## src/rtl/hilo_div_ctrl.sv

```systemverilog
// HI/LO register owner with a multi-cycle restoring unsigned divider.
// Resolves RADIX_BITS quotient bits per cycle and stalls HI/LO traffic while dividing.
module hilo_div_ctrl #(
    parameter int WIDTH      = 32,
    parameter int RADIX_BITS = 1
) (
    input  logic             clk,
    input  logic             rst,
    input  logic             div_start,
    input  logic [WIDTH-1:0] div_a,
    input  logic [WIDTH-1:0] div_b,
    input  logic             mthi,
    input  logic             mtlo,
    input  logic [WIDTH-1:0] wdata,
    input  logic             mf_req,
    output logic             stall,
    output logic             busy,
    output logic             done,
    output logic             div_by_zero,
    output logic [WIDTH-1:0] hi,
    output logic [WIDTH-1:0] lo
);

    localparam int N  = WIDTH / RADIX_BITS;
    localparam int CW = $clog2(N + 1);

    typedef enum logic [1:0] {S_IDLE, S_RUN, S_DONE} state_t;

    state_t           state_q, state_d;
    logic [WIDTH-1:0] hi_q, hi_d, lo_q, lo_d;
    logic [WIDTH-1:0] dvd_q, dvd_d, dvs_q, dvs_d, rem_q, rem_d;
    logic [CW-1:0]    cnt_q, cnt_d;
    logic             done_q, done_d, dbz_q, dbz_d;
    logic [WIDTH:0]   trial_rem;
    logic [WIDTH-1:0] trial_quo;

    // dvd_q shifts dividend bits out at the top while quotient bits fill in at the bottom
    always_comb begin
        trial_rem = {1'b0, rem_q};
        trial_quo = dvd_q;
        for (int i = 0; i < RADIX_BITS; i++) begin
            trial_rem = {trial_rem[WIDTH-1:0], trial_quo[WIDTH-1]};
            trial_quo = {trial_quo[WIDTH-2:0], 1'b0};
            if (trial_rem >= {1'b0, dvs_q}) begin
                trial_rem    = trial_rem - {1'b0, dvs_q};
                trial_quo[0] = 1'b1;
            end
        end
    end

    always_comb begin
        state_d = state_q;
        hi_d    = hi_q;
        lo_d    = lo_q;
        dvd_d   = dvd_q;
        dvs_d   = dvs_q;
        rem_d   = rem_q;
        cnt_d   = cnt_q;
        done_d  = done_q;
        dbz_d   = dbz_q;
        case (state_q)
            S_RUN: begin
                dvd_d = trial_quo;
                rem_d = trial_rem[WIDTH-1:0];
                cnt_d = cnt_q - CW'(1);
                if (cnt_q == CW'(1)) begin
                    hi_d    = trial_rem[WIDTH-1:0];
                    lo_d    = trial_quo;
                    state_d = S_DONE;
                    done_d  = 1'b1;
                    dbz_d   = 1'b0;
                end
            end
            default: begin
                if (mthi) hi_d = wdata;
                if (mtlo) lo_d = wdata;
                // A divide by zero commits on the accepting edge and wins over mthi/mtlo
                if (div_start && (div_b != '0)) begin
                    dvd_d   = div_a;
                    dvs_d   = div_b;
                    rem_d   = '0;
                    cnt_d   = CW'(N);
                    state_d = S_RUN;
                    done_d  = 1'b0;
                    dbz_d   = 1'b0;
                end else if (div_start) begin
                    hi_d    = div_a;
                    lo_d    = '1;
                    state_d = S_DONE;
                    done_d  = 1'b1;
                    dbz_d   = 1'b1;
                end else begin
                    state_d = S_IDLE;
                    done_d  = 1'b0;
                    dbz_d   = 1'b0;
                end
            end
        endcase
    end

    always_ff @(posedge clk or negedge rst) begin
        if (!rst) begin
            state_q <= S_IDLE;
            hi_q    <= '0;
            lo_q    <= '0;
            dvd_q   <= '0;
            dvs_q   <= '0;
            rem_q   <= '0;
            cnt_q   <= '0;
            done_q  <= 1'b0;
            dbz_q   <= 1'b0;
        end else begin
            state_q <= state_d;
            hi_q    <= hi_d;
            lo_q    <= lo_d;
            dvd_q   <= dvd_d;
            dvs_q   <= dvs_d;
            rem_q   <= rem_d;
            cnt_q   <= cnt_d;
            done_q  <= done_d;
            dbz_q   <= dbz_d;
        end
    end

    assign busy        = (state_q == S_RUN);
    assign stall       = busy & (mf_req | div_start | mthi | mtlo);
    assign done        = done_q;
    assign div_by_zero = dbz_q;
    assign hi          = hi_q;
    assign lo          = lo_q;

endmodule

```

## config.mk

```make
export PLATFORM = ihp-sg13g2
export DESIGN_NAME = hilo_div_ctrl
export DESIGN_NICKNAME = d
export VERILOG_FILES = /design/src/rtl/hilo_div_ctrl.sv
export SDC_FILE = /design/constraint.sdc
export NUM_CORES = 1
export LEC_CHECK = 0
export BUFFER_PORTS_ARGS = -buffer_cell sg13g2_buf_2
export CORE_ASPECT_RATIO = 0.9
export CORE_UTILIZATION = 33
export DETAILED_ROUTE_END_ITERATION = 7
export PLACE_DENSITY = 0.63
export SLEW_MARGIN = 20
export SYNTH_ARGS = -nofsm -noshare
export SYNTH_HDL_FRONTEND = slang
export SYNTH_SLANG_ARGS = --single-unit
```

## constraint.sdc

```tcl
create_clock -name clk -period 2.7 [get_ports clk]
set_clock_uncertainty 0.15 [all_clocks]
set_input_delay 0.405 -clock clk [delete_from_list [all_inputs] [get_ports clk]]
set_output_delay 0.405 -clock clk [all_outputs]
set_load 0.1 [all_outputs]
```

==> results of run 1 <==
-- logic make-up after synthesis --
group,Yosys count,synth area share (%)
buffers and inverters,156,6.15
flip-flops,169,44.1
multiplexers,38,3.68
AO/OA/AOI/OAI,429,22.0
AND/OR/NAND/NOR,413,19.1
XOR/XNOR,64,4.95
-- registers in the layout (all words and copies together), names as in the netlist --
register     count
state_q          2
hi              32
lo              32
dvd_q           32
dvs_q           32
rem_q           32
div_by_zero      1
cnt_q            6
-- final timing paths --
check	cells past startpoint	slack [ns]	endpoint
setup / recovery	16	0.19	hi[21]$_DFFE_PN0P_
hold / removal	2	0.08	dvs_q[10]$_DFFE_PN0P_
setup reg to reg	16	0.19	hi[21]$_DFFE_PN0P_
hold reg to reg	2	0.14	dvd_q[26]$_DFFE_PN0P_
max in group asynchronous	4	1.54	dvs_q[8]$_DFFE_PN0P_
min in group asynchronous	1	0.16	hi[28]$_DFFE_PN0P_
-- repair_timing --
item / CTS / global route
endpoints found under the setup margin: 0 / 63
setup buffers: 0 / 7
gates resized for setup: 0 / 6
-- Yosys cell counts, types with 9 or more instances --
master    instances
a21o_1           29
a21oi_1         148
a221oi_1          9
a22oi_1          41
and2_1           45
buf_1           105
buf_2             9
dfrbpq_1        169
inv_1            36
mux2_1           38
nand2_1          92
nand2b_1         20
nand3_1          74
nor2_1           64
nor2b_1          57
nor3_1           18
nor4_1           16
o21ai_1         202
xnor2_1          27
xor2_1           37
-- cell usage in the layout, fill, tap and decap left out, drive strengths merged, types with 29 or more instances in the layout --
master	Yosys	routed
nor2	64	64
a21o	29	29
nor2b	59	59
nand3	74	74
nand2	93	93
inv	36	45
a22oi	41	41
buf	120	392
dfrbpq	169	169
and2	45	45
mux2	38	38
a21oi	148	148
o21ai	202	202
xor2	37	37
-- per-layer routing --
metal | track usage (%) | wire, um | up-vias
Metal1 | - | - | 5124
Metal3 | 13.3 | 21100 | 200
Metal4 | 0.0284 | 1220 | 0
Metal5 | 0 | 0 | -
Metal2 | 20.5 | 25600 | 4596
-- power groups by stage --
| stage | clock (mW) | combinational [mW] | sequential, mW |
|---|---|---|---|
| after floorplan | 0 | 4.89 | 7.21 |
| after global placement | 0 | 7.81 | 6.14 |
| after detailed placement | 0 | 7.89 | 6.16 |
| after CTS | 2.63 | 7.94 | 6.13 |
| after global routing | 2.75 | 8.76 | 6.25 |
| final | 2.62 | 8.04 | 6.13 |
-- stage by stage --
step / setup TNS, ns / hold slack, ns / utilization [%] / total power [mW] / instance area, um^2
2_1_floorplan: 0 / 0.121 / - / 12.1 / 18800
3_3_place_gp: 0 / 0.134 / 37.1 / 13.9 / 20700
3_5_place_dp: 0 / 0.139 / 37.1 / 14.0 / 20700
4_1_cts: 0 / 0.0549 / 39.8 / 16.7 / 22300
5_1_grt: -0.0993 / 0.0477 / 40.0 / 17.8 / 22400
6_report: 0 / 0.0795 / 40.0 / 16.8 / 22400
-- final cells by class --
class                           count  share of cell area [%]
Multi-Input combinational cell    944                    41.8
Sequential cell                   169                    37.0
Timing Repair Buffer              343                    13.4
Clock buffer                       49                    6.73
Inverter                           36                   0.876
Clock inverter                      9                   0.219
==> flow_metrics.env, run 1 <==
export IMPL_clkSinkCount=169
export IMPL_drc=0
export IMPL_reg2reg_from="dvs_q[1]$_DFFE_PN0P_"
export IMPL_crit_type="register to register"
export IMPL_max_slew_margin_rel_pct=86.1
export IMPL_synth_largest_area_cell="dfrbpq_1"
export IMPL_multiInputGateArea_mm2=0.00934
export IMPL_dp_cells=1485
export IMPL_yosysWarnings=1
export IMPL_path_common_cell="nand3_1"
export IMPL_crit_required_ns=2.80
export IMPL_ant_nets=0
export IMPL_synth_seq_area_share_pct=44.1
export IMPL_cts_root_buffer="buf_8"
export IMPL_fin_nets=1645
export IMPL_arrival_ns=2.61
export IMPL_drv_fanout=1
export IMPL_grt_pass1_vias=10100
export IMPL_n_antenna_cell=0
export IMPL_fillers=3542
export IMPL_yosys_register_bits=169
export IMPL_n_tap_cell=0
export IMPL_netlist_instances=1269
export IMPL_p_switching_mw=6.75
export IMPL_dp_hpwl_mm=39.1
export IMPL_crit_slowest_cell="and4_2"
export IMPL_cts_max_path_buffers=3
export IMPL_max_cap_violations=0
export IMPL_sequentialPowerShare_pct=36.5
export IMPL_ys_flop_type="dfrbpq_1"
export IMPL_cp_end_kind="register"
export IMPL_pwr_share_clk_pct=15.6
export IMPL_cp_top_family="simple AND/OR/NAND/NOR gates"
export IMPL_cts_buffers=49
export IMPL_holdBufCountCts=0
export IMPL_clk_latency_ns=0.38
export IMPL_coreArea_mm2=0.0559
export IMPL_routed_wl_mm=47.9
export IMPL_synthesis_nets=1371
export IMPL_grt_max_degree=17
export IMPL_drive_gt1_share_pct=16.0
export IMPL_finalCritPeriodShare_pct=93.0
export IMPL_hold_path_class="input pin to register"
export IMPL_wl_per_cell_um=30.9
export IMPL_max_stage_delay_ns=0.24
export IMPL_finalSetupViolCount=0
export IMPL_status="finished, violations left"
export IMPL_overflow=0
export IMPL_netlist_area_leader_share_pct=44.1
export IMPL_drt_iter0_markers=552
export IMPL_io_pins=170
export IMPL_yosysUniqueCellTypes=32
export IMPL_irDropWorstVdd_uv=8160
export IMPL_final_cells=1550
export IMPL_path_cells="nor2b_1, a221oi_1, and4_2, o21ai_1, nand4_1, nand3_1, nand3_1, buf_4, a22oi_1, o21ai_1, buf_1, nand2_2, buf_8, nor2_1, mux2_1, nand3_1"
export IMPL_post_place_ws_ns=0.100
export IMPL_leakagePower_nw=2220
export IMPL_power_frac_comb_pct=47.9
export IMPL_seqCellArea_mm2=0.00828
export IMPL_grt_pass1_wl_mm=72.3
export IMPL_min_from="div_b[10]"
export IMPL_initial_core_util_pct=33.6
export IMPL_cp_max_fo=7
export IMPL_swShare_pct=40.2
export IMPL_tightest_slew_ns=0.348
export IMPL_power_internal_mw=10.0
export IMPL_grtUsageTotal_pct=8.31
export IMPL_power_density_mw_per_mm2=751
export IMPL_die_h_um=261
export IMPL_syn_area_per_cell_um2=14.8
export IMPL_violations="max-fanout violations"
export IMPL_design_die_area_mm2=0.0748
export IMPL_period_needed_ns=2.51
export IMPL_antenna_found_initial=0
export IMPL_dr_pass1_iters=4
export IMPL_io_buffer_count=169
export IMPL_cts_tree="built"
export IMPL_cp_start_kind="register"
export IMPL_vias_per_cell=6.40
export IMPL_path_clk_slew_ns=0.03
export IMPL_die_w_um=286
export IMPL_clock_fmax_mhz=398
export IMPL_slew_violations=0
export IMPL_cts_htree_levels=5
export IMPL_rows=59
export IMPL_startpoint="dvs_q[1]$_DFFE_PN0P_"
export IMPL_area_delta_synth_final_pct=19.2
export IMPL_hold_viol_final=0
export IMPL_layout_setup_ws_ns=0.190
export IMPL_vias=9920
export IMPL_synthTopCellsByArea="dfrbpq_1, o21ai_1, a21oi_1"
export IMPL_syn_area_mm2=0.0188
export IMPL_crit_buf_inv=3
export IMPL_gp_congestion=0.560
Note: power is estimated with default switching activity, not from simulation.
==> run 2, diff against run 1 <==
CORE_MARGIN = 17   (was unset)
==> flow_metrics.env, run 2 (synthesized netlist as in run 1, its figures left out) <==
export IMPL_io_buffer_count=169
export IMPL_postLayoutCellArea_mm2=0.0223
export IMPL_ant_nets=0
export IMPL_n_antenna_cell=0
export IMPL_holdBufCountCts=0
export IMPL_violations="max-fanout violations"
export IMPL_fin_nets=1650
export IMPL_status="finished, violations left"
export IMPL_max_slew_margin_rel_pct=86.4
export IMPL_rows=59
export IMPL_clock_fmax_mhz=395
export IMPL_cp_start_kind="register"
export IMPL_cts_max_path_buffers=3
export IMPL_drive_gt1_share_pct=15.4
export IMPL_hold_path_class="input pin to register"
export IMPL_area_delta_synth_final_pct=18.8
export IMPL_cts_buffers=49
export IMPL_drc=0
export IMPL_dr_wl_metal3_mm=21.5
export IMPL_finalSetupViolCount=0
export IMPL_arrival_ns=2.61
export IMPL_coreArea_mm2=0.0559
export IMPL_dp_hpwl_mm=39.4
export IMPL_leakagePower_nw=2220
export IMPL_irDropWorstVdd_uv=14800
export IMPL_holdPathStages=2
export IMPL_cts_tree="built"
export IMPL_grtUsageTotal_pct=8.50
export IMPL_wl_per_cell_um=31.2
export IMPL_drt_iter0_markers=559
export IMPL_routed_wl_mm=48.5
export IMPL_antenna_found_initial=0
export IMPL_clk_latency_ns=0.38
export IMPL_slew_violations=0
export IMPL_tightest_slew_ns=0.340
export IMPL_final_cell_mix="o21ai_1, buf_2, dfrbpq_1"
export IMPL_n_tap_cell=0
export IMPL_clkSinkCount=169
export IMPL_cts_root_buffer="buf_8"
export IMPL_cp_end_kind="register"
export IMPL_power_density_mw_per_mm2=754
export IMPL_design_die_area_mm2=0.0742
export IMPL_die_h_um=260
export IMPL_overflow=0
export IMPL_crit_type="register to register"
export IMPL_finalCritPeriodShare_pct=93.7
export IMPL_gp_congestion=0.555
export IMPL_initial_core_util_pct=33.6
export IMPL_dr_pass1_iters=5
export IMPL_final_common_cell="o21ai_1"
export IMPL_r2r_end="rem_q[11]$_DFFE_PN0P_"
export IMPL_timing_hold_ws_ns=0.0792
export IMPL_grt_pass1_wl_mm=73.3
export IMPL_crit_slowest_cell="o21ai_1"
export IMPL_ff2ff_path_depth=15
export IMPL_vias=10200
export IMPL_cts_htree_levels=5
export IMPL_drv_fanout=1
export IMPL_wl_metal2_mm=25.3
export IMPL_reg2reg_from="dvs_q[7]$_DFFE_PN0P_"
export IMPL_grt_pass1_vias=10300
export IMPL_path_cells="xor2_1, nor4_1, and4_1, o21ai_1, nand4_1, nand3_1, nand3_1, a22oi_1, o21ai_1, buf_8, buf_1, nand3_1, xor2_1, buf_1, o21ai_1"
export IMPL_min_from="div_b[3]"
export IMPL_wl_metal4_mm=1.75
export IMPL_cp_max_fo=8
export IMPL_path_clk_slew_ns=0.03
export IMPL_hold_viol_final=0
export IMPL_hold_path_end="dvs_q[3]$_DFFE_PN0P_"
export IMPL_vias_per_cell=6.53
export IMPL_max_cap_violations=0
export IMPL_period_needed_ns=2.53
export IMPL_crit_required_ns=2.78
export IMPL_grt_max_degree=17
export IMPL_max_stage_delay_ns=0.25
export IMPL_die_w_um=285
export IMPL_dpl_cell_area_mm2=0.0207
export IMPL_io_pins=170
export IMPL_r2r_slack_ns=0.17
[run 2: cell types whose count changed in the layout (fill, tap and decap cells not counted), sizes merged]
cell	change
buf	+5
[run 2: worst max-delay path by stage]
| stage | start | endpoint | cells after the start |
|---|---|---|---|
| 2_1_floorplan | dvs_q[1]$_DFFE_PN0P_ | hi[19]$_DFFE_PN0P_ | 19 |
| 3_3_place_gp | rem_q[11]$_DFFE_PN0P_ | hi[7]$_DFFE_PN0P_ | 17 |
| 3_5_place_dp | dvs_q[1]$_DFFE_PN0P_ | hi[13]$_DFFE_PN0P_ | 15 |
| 4_1_cts | dvs_q[1]$_DFFE_PN0P_ | hi[13]$_DFFE_PN0P_ | 15 |
| 5_1_grt | dvs_q[1]$_DFFE_PN0P_ | rem_q[11]$_DFFE_PN0P_ | 15 |
| 6_report | dvs_q[7]$_DFFE_PN0P_ | rem_q[11]$_DFFE_PN0P_ | 15 |
[run 2: power breakdown]
group / internal [mW] / switching, mW / total (mW)
Sequential: 5.31 / 0.802 / 6.12
Clock: 1.77 / 0.870 / 2.64
Combinational: 2.90 / 5.14 / 8.04
Total: 9.98 / 6.81 / 16.8
[run 2: stage by stage]
stage               worst slack, ns  util (%)  TNS (ns)  power (mW)  instances
global route                -0.0286      39.9    -0.121        17.8       1555
finish                        0.171      39.9         0        16.8       1555
CTS                           0.151      39.8         0        16.7       1549
global placement              0.255      37.0         0        13.9       1490
floorplan                     0.451         -         0        12.1       1269
detailed placement            0.169      37.0         0        14.1       1491
[run 2: repair_timing]
action,CTS,global route
endpoints found under the setup margin,0,23
gates resized for setup,0,3
setup buffers,0,6
[run 2: final cells by class]
cell class	instances	area [um^2]
Clock inverter	9	49.0
Inverter	36	196
Multi-Input combinational cell	944	9330
Timing Repair Buffer	348	2910
Sequential cell	169	8280
Clock buffer	49	1500
Fill cell	3550	33600
[run 2: critical path: cells and delay by family, from the launching register on]
| kind | cells | cell delay (ns) |
|---|---|---|
| DFF | 1 | 0.23 |
| and+or+nand+nor | 6 | 0.85 |
| buffers and inverters | 3 | 0.40 |
| AOI/OAI and AO/OA | 4 | 0.51 |
| xor gates and xnor gates | 2 | 0.26 |
[run 2: layer usage]
metal	up-vias	track usage (%)	part of all wire (%)
Metal2	4738	20.8	52
Metal5	-	0	0.072
Metal1	5127	-	-
Metal4	3	0.0513	3.6
Metal3	284	13.8	44
==> run 3, diff against run 2 <==
clock period = 2.68 ns   (was 2.7 ns; I/O delays follow)
==> flow_metrics.env, run 3 (synthesized netlist as in run 1, its figures left out) <==
export IMPL_die_h_um=260
export IMPL_area_delta_synth_final_pct=19.2
export IMPL_crit_slowest_cell="dfrbpq_1"
export IMPL_routed_wl_mm=48.4
export IMPL_ant_nets=0
export IMPL_design_die_area_mm2=0.0742
export IMPL_crit_buf_inv=0
export IMPL_n_antenna_cell=0
export IMPL_initial_core_util_pct=33.6
export IMPL_crit_type="register to register"
export IMPL_drc=0
export IMPL_finalSetupViolCount=0
export IMPL_status="finished, violations left"
export IMPL_vias=10100
export IMPL_arrival_ns=2.66
export IMPL_min_from="div_b[30]"
export IMPL_dp_hpwl_mm=38.9
export IMPL_coreArea_mm2=0.0559
export IMPL_irDropWorstVdd_uv=12500
export IMPL_overflow=0
export IMPL_tightest_slew_ns=0.491
export IMPL_clkSinkCount=169
export IMPL_crit_required_ns=2.78
export IMPL_path_clk_slew_ns=0.03
export IMPL_fin_nets=1658
export IMPL_io_pins=170
export IMPL_grt_max_degree=17
export IMPL_fillers=3517
export IMPL_clock_fmax_mhz=391
export IMPL_slew_violations=0
export IMPL_period_needed_ns=2.55
export IMPL_startpoint="rem_q[0]$_DFFE_PN0P_"
export IMPL_cts_root_buffer="buf_8"
export IMPL_hold_path_end="dvs_q[30]$_DFFE_PN0P_"
export IMPL_cts_max_path_buffers=3
export IMPL_final_util_pct=40.0
export IMPL_total_power_mw=16.9
export IMPL_cp_start_kind="register"
export IMPL_max_cap_violations=0
export IMPL_path_common_cell="nand3_1"
export IMPL_clk_latency_ns=0.38
export IMPL_r2r_slack_ns=0.13
export IMPL_post_place_ws_ns=0.0823
export IMPL_reg2reg_from="rem_q[0]$_DFFE_PN0P_"
export IMPL_n_tap_cell=0
export IMPL_drv_fanout=1
export IMPL_r2r_end="hi[22]$_DFFE_PN0P_"
export IMPL_cts_tree="built"
export IMPL_layout_setup_ws_ns=0.126
export IMPL_die_w_um=285
export IMPL_max_slew_margin_rel_pct=80.4
export IMPL_io_buffer_count=169
export IMPL_hold_path_class="input pin to register"
export IMPL_power_density_mw_per_mm2=757
export IMPL_cts_htree_levels=5
export IMPL_wl_metal2_mm=25.7
export IMPL_ff2ff_path_depth=13
export IMPL_leakagePower_nw=2220
export IMPL_gp_congestion=0.558
export IMPL_cp_top_family="simple AND/OR/NAND/NOR gates"
export IMPL_holdPathStages=2
export IMPL_drive_gt1_share_pct=15.7
export IMPL_final_common_cell="o21ai_1"
export IMPL_antenna_found_initial=0
export IMPL_cp_max_fo=8
export IMPL_vias_per_cell=6.45
export IMPL_hold_viol_final=0
export IMPL_dr_wl_metal3_mm=21.1
export IMPL_finalCritPeriodShare_pct=95.3
export IMPL_grt_pass1_vias=10000
export IMPL_path_cells="nor2b_1, a221oi_1, and4_2, o21ai_1, nand4_1, nand3_1, nand3_1, a22oi_1, o21ai_1, nand2_2, a21oi_1, mux2_1, nand3_1"
export IMPL_wl_metal4_mm=1.58
export IMPL_wl_per_cell_um=31.0
export IMPL_final_cell_mix="o21ai_1, buf_2, dfrbpq_1, buf_1, a21oi_1"
export IMPL_dr_pass1_iters=5
export IMPL_grtUsageTotal_pct=8.42
export IMPL_grt_pass1_wl_mm=72.7
export IMPL_cp_end_kind="register"
export IMPL_cts_buffers=49
export IMPL_drt_iter0_markers=655
export IMPL_violations="max-fanout violations"
export IMPL_rows=59
export IMPL_max_stage_delay_ns=0.25
==> run 3: cell count changes in the layout (fill, tap and decap cells not counted), sizes merged <==
cell	change
buf	+8
==> run 3: repair_timing <==
item / in CTS / in global routing
hold buffers: 0 / 0
setup buffers: 0 / 10
endpoints found under the setup margin: 0 / 49
gates resized for setup: 0 / 8
==> run 3: metal layers <==
metal	track usage [%]	share of wire (%)	vias to the layer above
Metal1	-	-	5136
Metal2	20.8	53	4683
Metal3	13.4	44	261
Metal4	0.108	3.3	3
Metal5	0	0.095	-
==> run 3: cell type report <==
class / instances / area, um^2 / share of cell area (%)
Multi-Input combinational cell: 944 / 9340 / 41.8
Sequential cell: 169 / 8280 / 37.1
Timing Repair Buffer: 356 / 2980 / 13.3
Clock buffer: 49 / 1500 / 6.73
Inverter: 36 / 196 / 0.877
Clock inverter: 9 / 49.0 / 0.219
==> run 3: power breakdown <==
group	switching, mW	internal (mW)
sequential	0.790	5.36
combinational	5.20	2.93
clock	0.870	1.78
total	6.85	10.1
==> run 3: worst register-to-register path, stage by stage (launching register included) <==
cell and delay [ns]:
dfrbpq_1 0.25, nor2b_1 0.07, a221oi_1 0.19, and4_2 0.25
o21ai_1 0.08, nand4_1 0.08, nand3_1 0.11, nand3_1 0.15
a22oi_1 0.13, o21ai_1 0.22, nand2_2 0.23, a21oi_1 0.24
mux2_1 0.23, nand3_1 0.05
==> run 3: worst max path at each step <==
| stage | to | slack (ns) | cells past startpoint |
|---|---|---|---|
| 6_report | hi[22]$_DFFE_PN0P_ | 0.13 | 13 |
| 5_1_grt | hi[17]$_DFFE_PN0P_ | -0.01 | 15 |
| 4_1_cts | hi[10]$_DFFE_PN0P_ | 0.07 | 15 |
| 3_5_place_dp | hi[7]$_DFFE_PN0P_ | 0.08 | 15 |
| 3_3_place_gp | hi[7]$_DFFE_PN0P_ | 0.12 | 15 |
| 2_1_floorplan | hi[19]$_DFFE_PN0P_ | 0.43 | 19 |
==> run 3: stage by stage <==
step	hold WS, ns	std cells	TNS (ns)	instance area, um^2
floorplan	0.121	1269	0	18800
CTS	0.0585	1553	0	22200
finish	0.0776	1563	0	22300
global route	0.0558	1563	-0.0245	22300
detailed placement	0.142	1495	0	20700
global placement	0.139	1495	0	20700
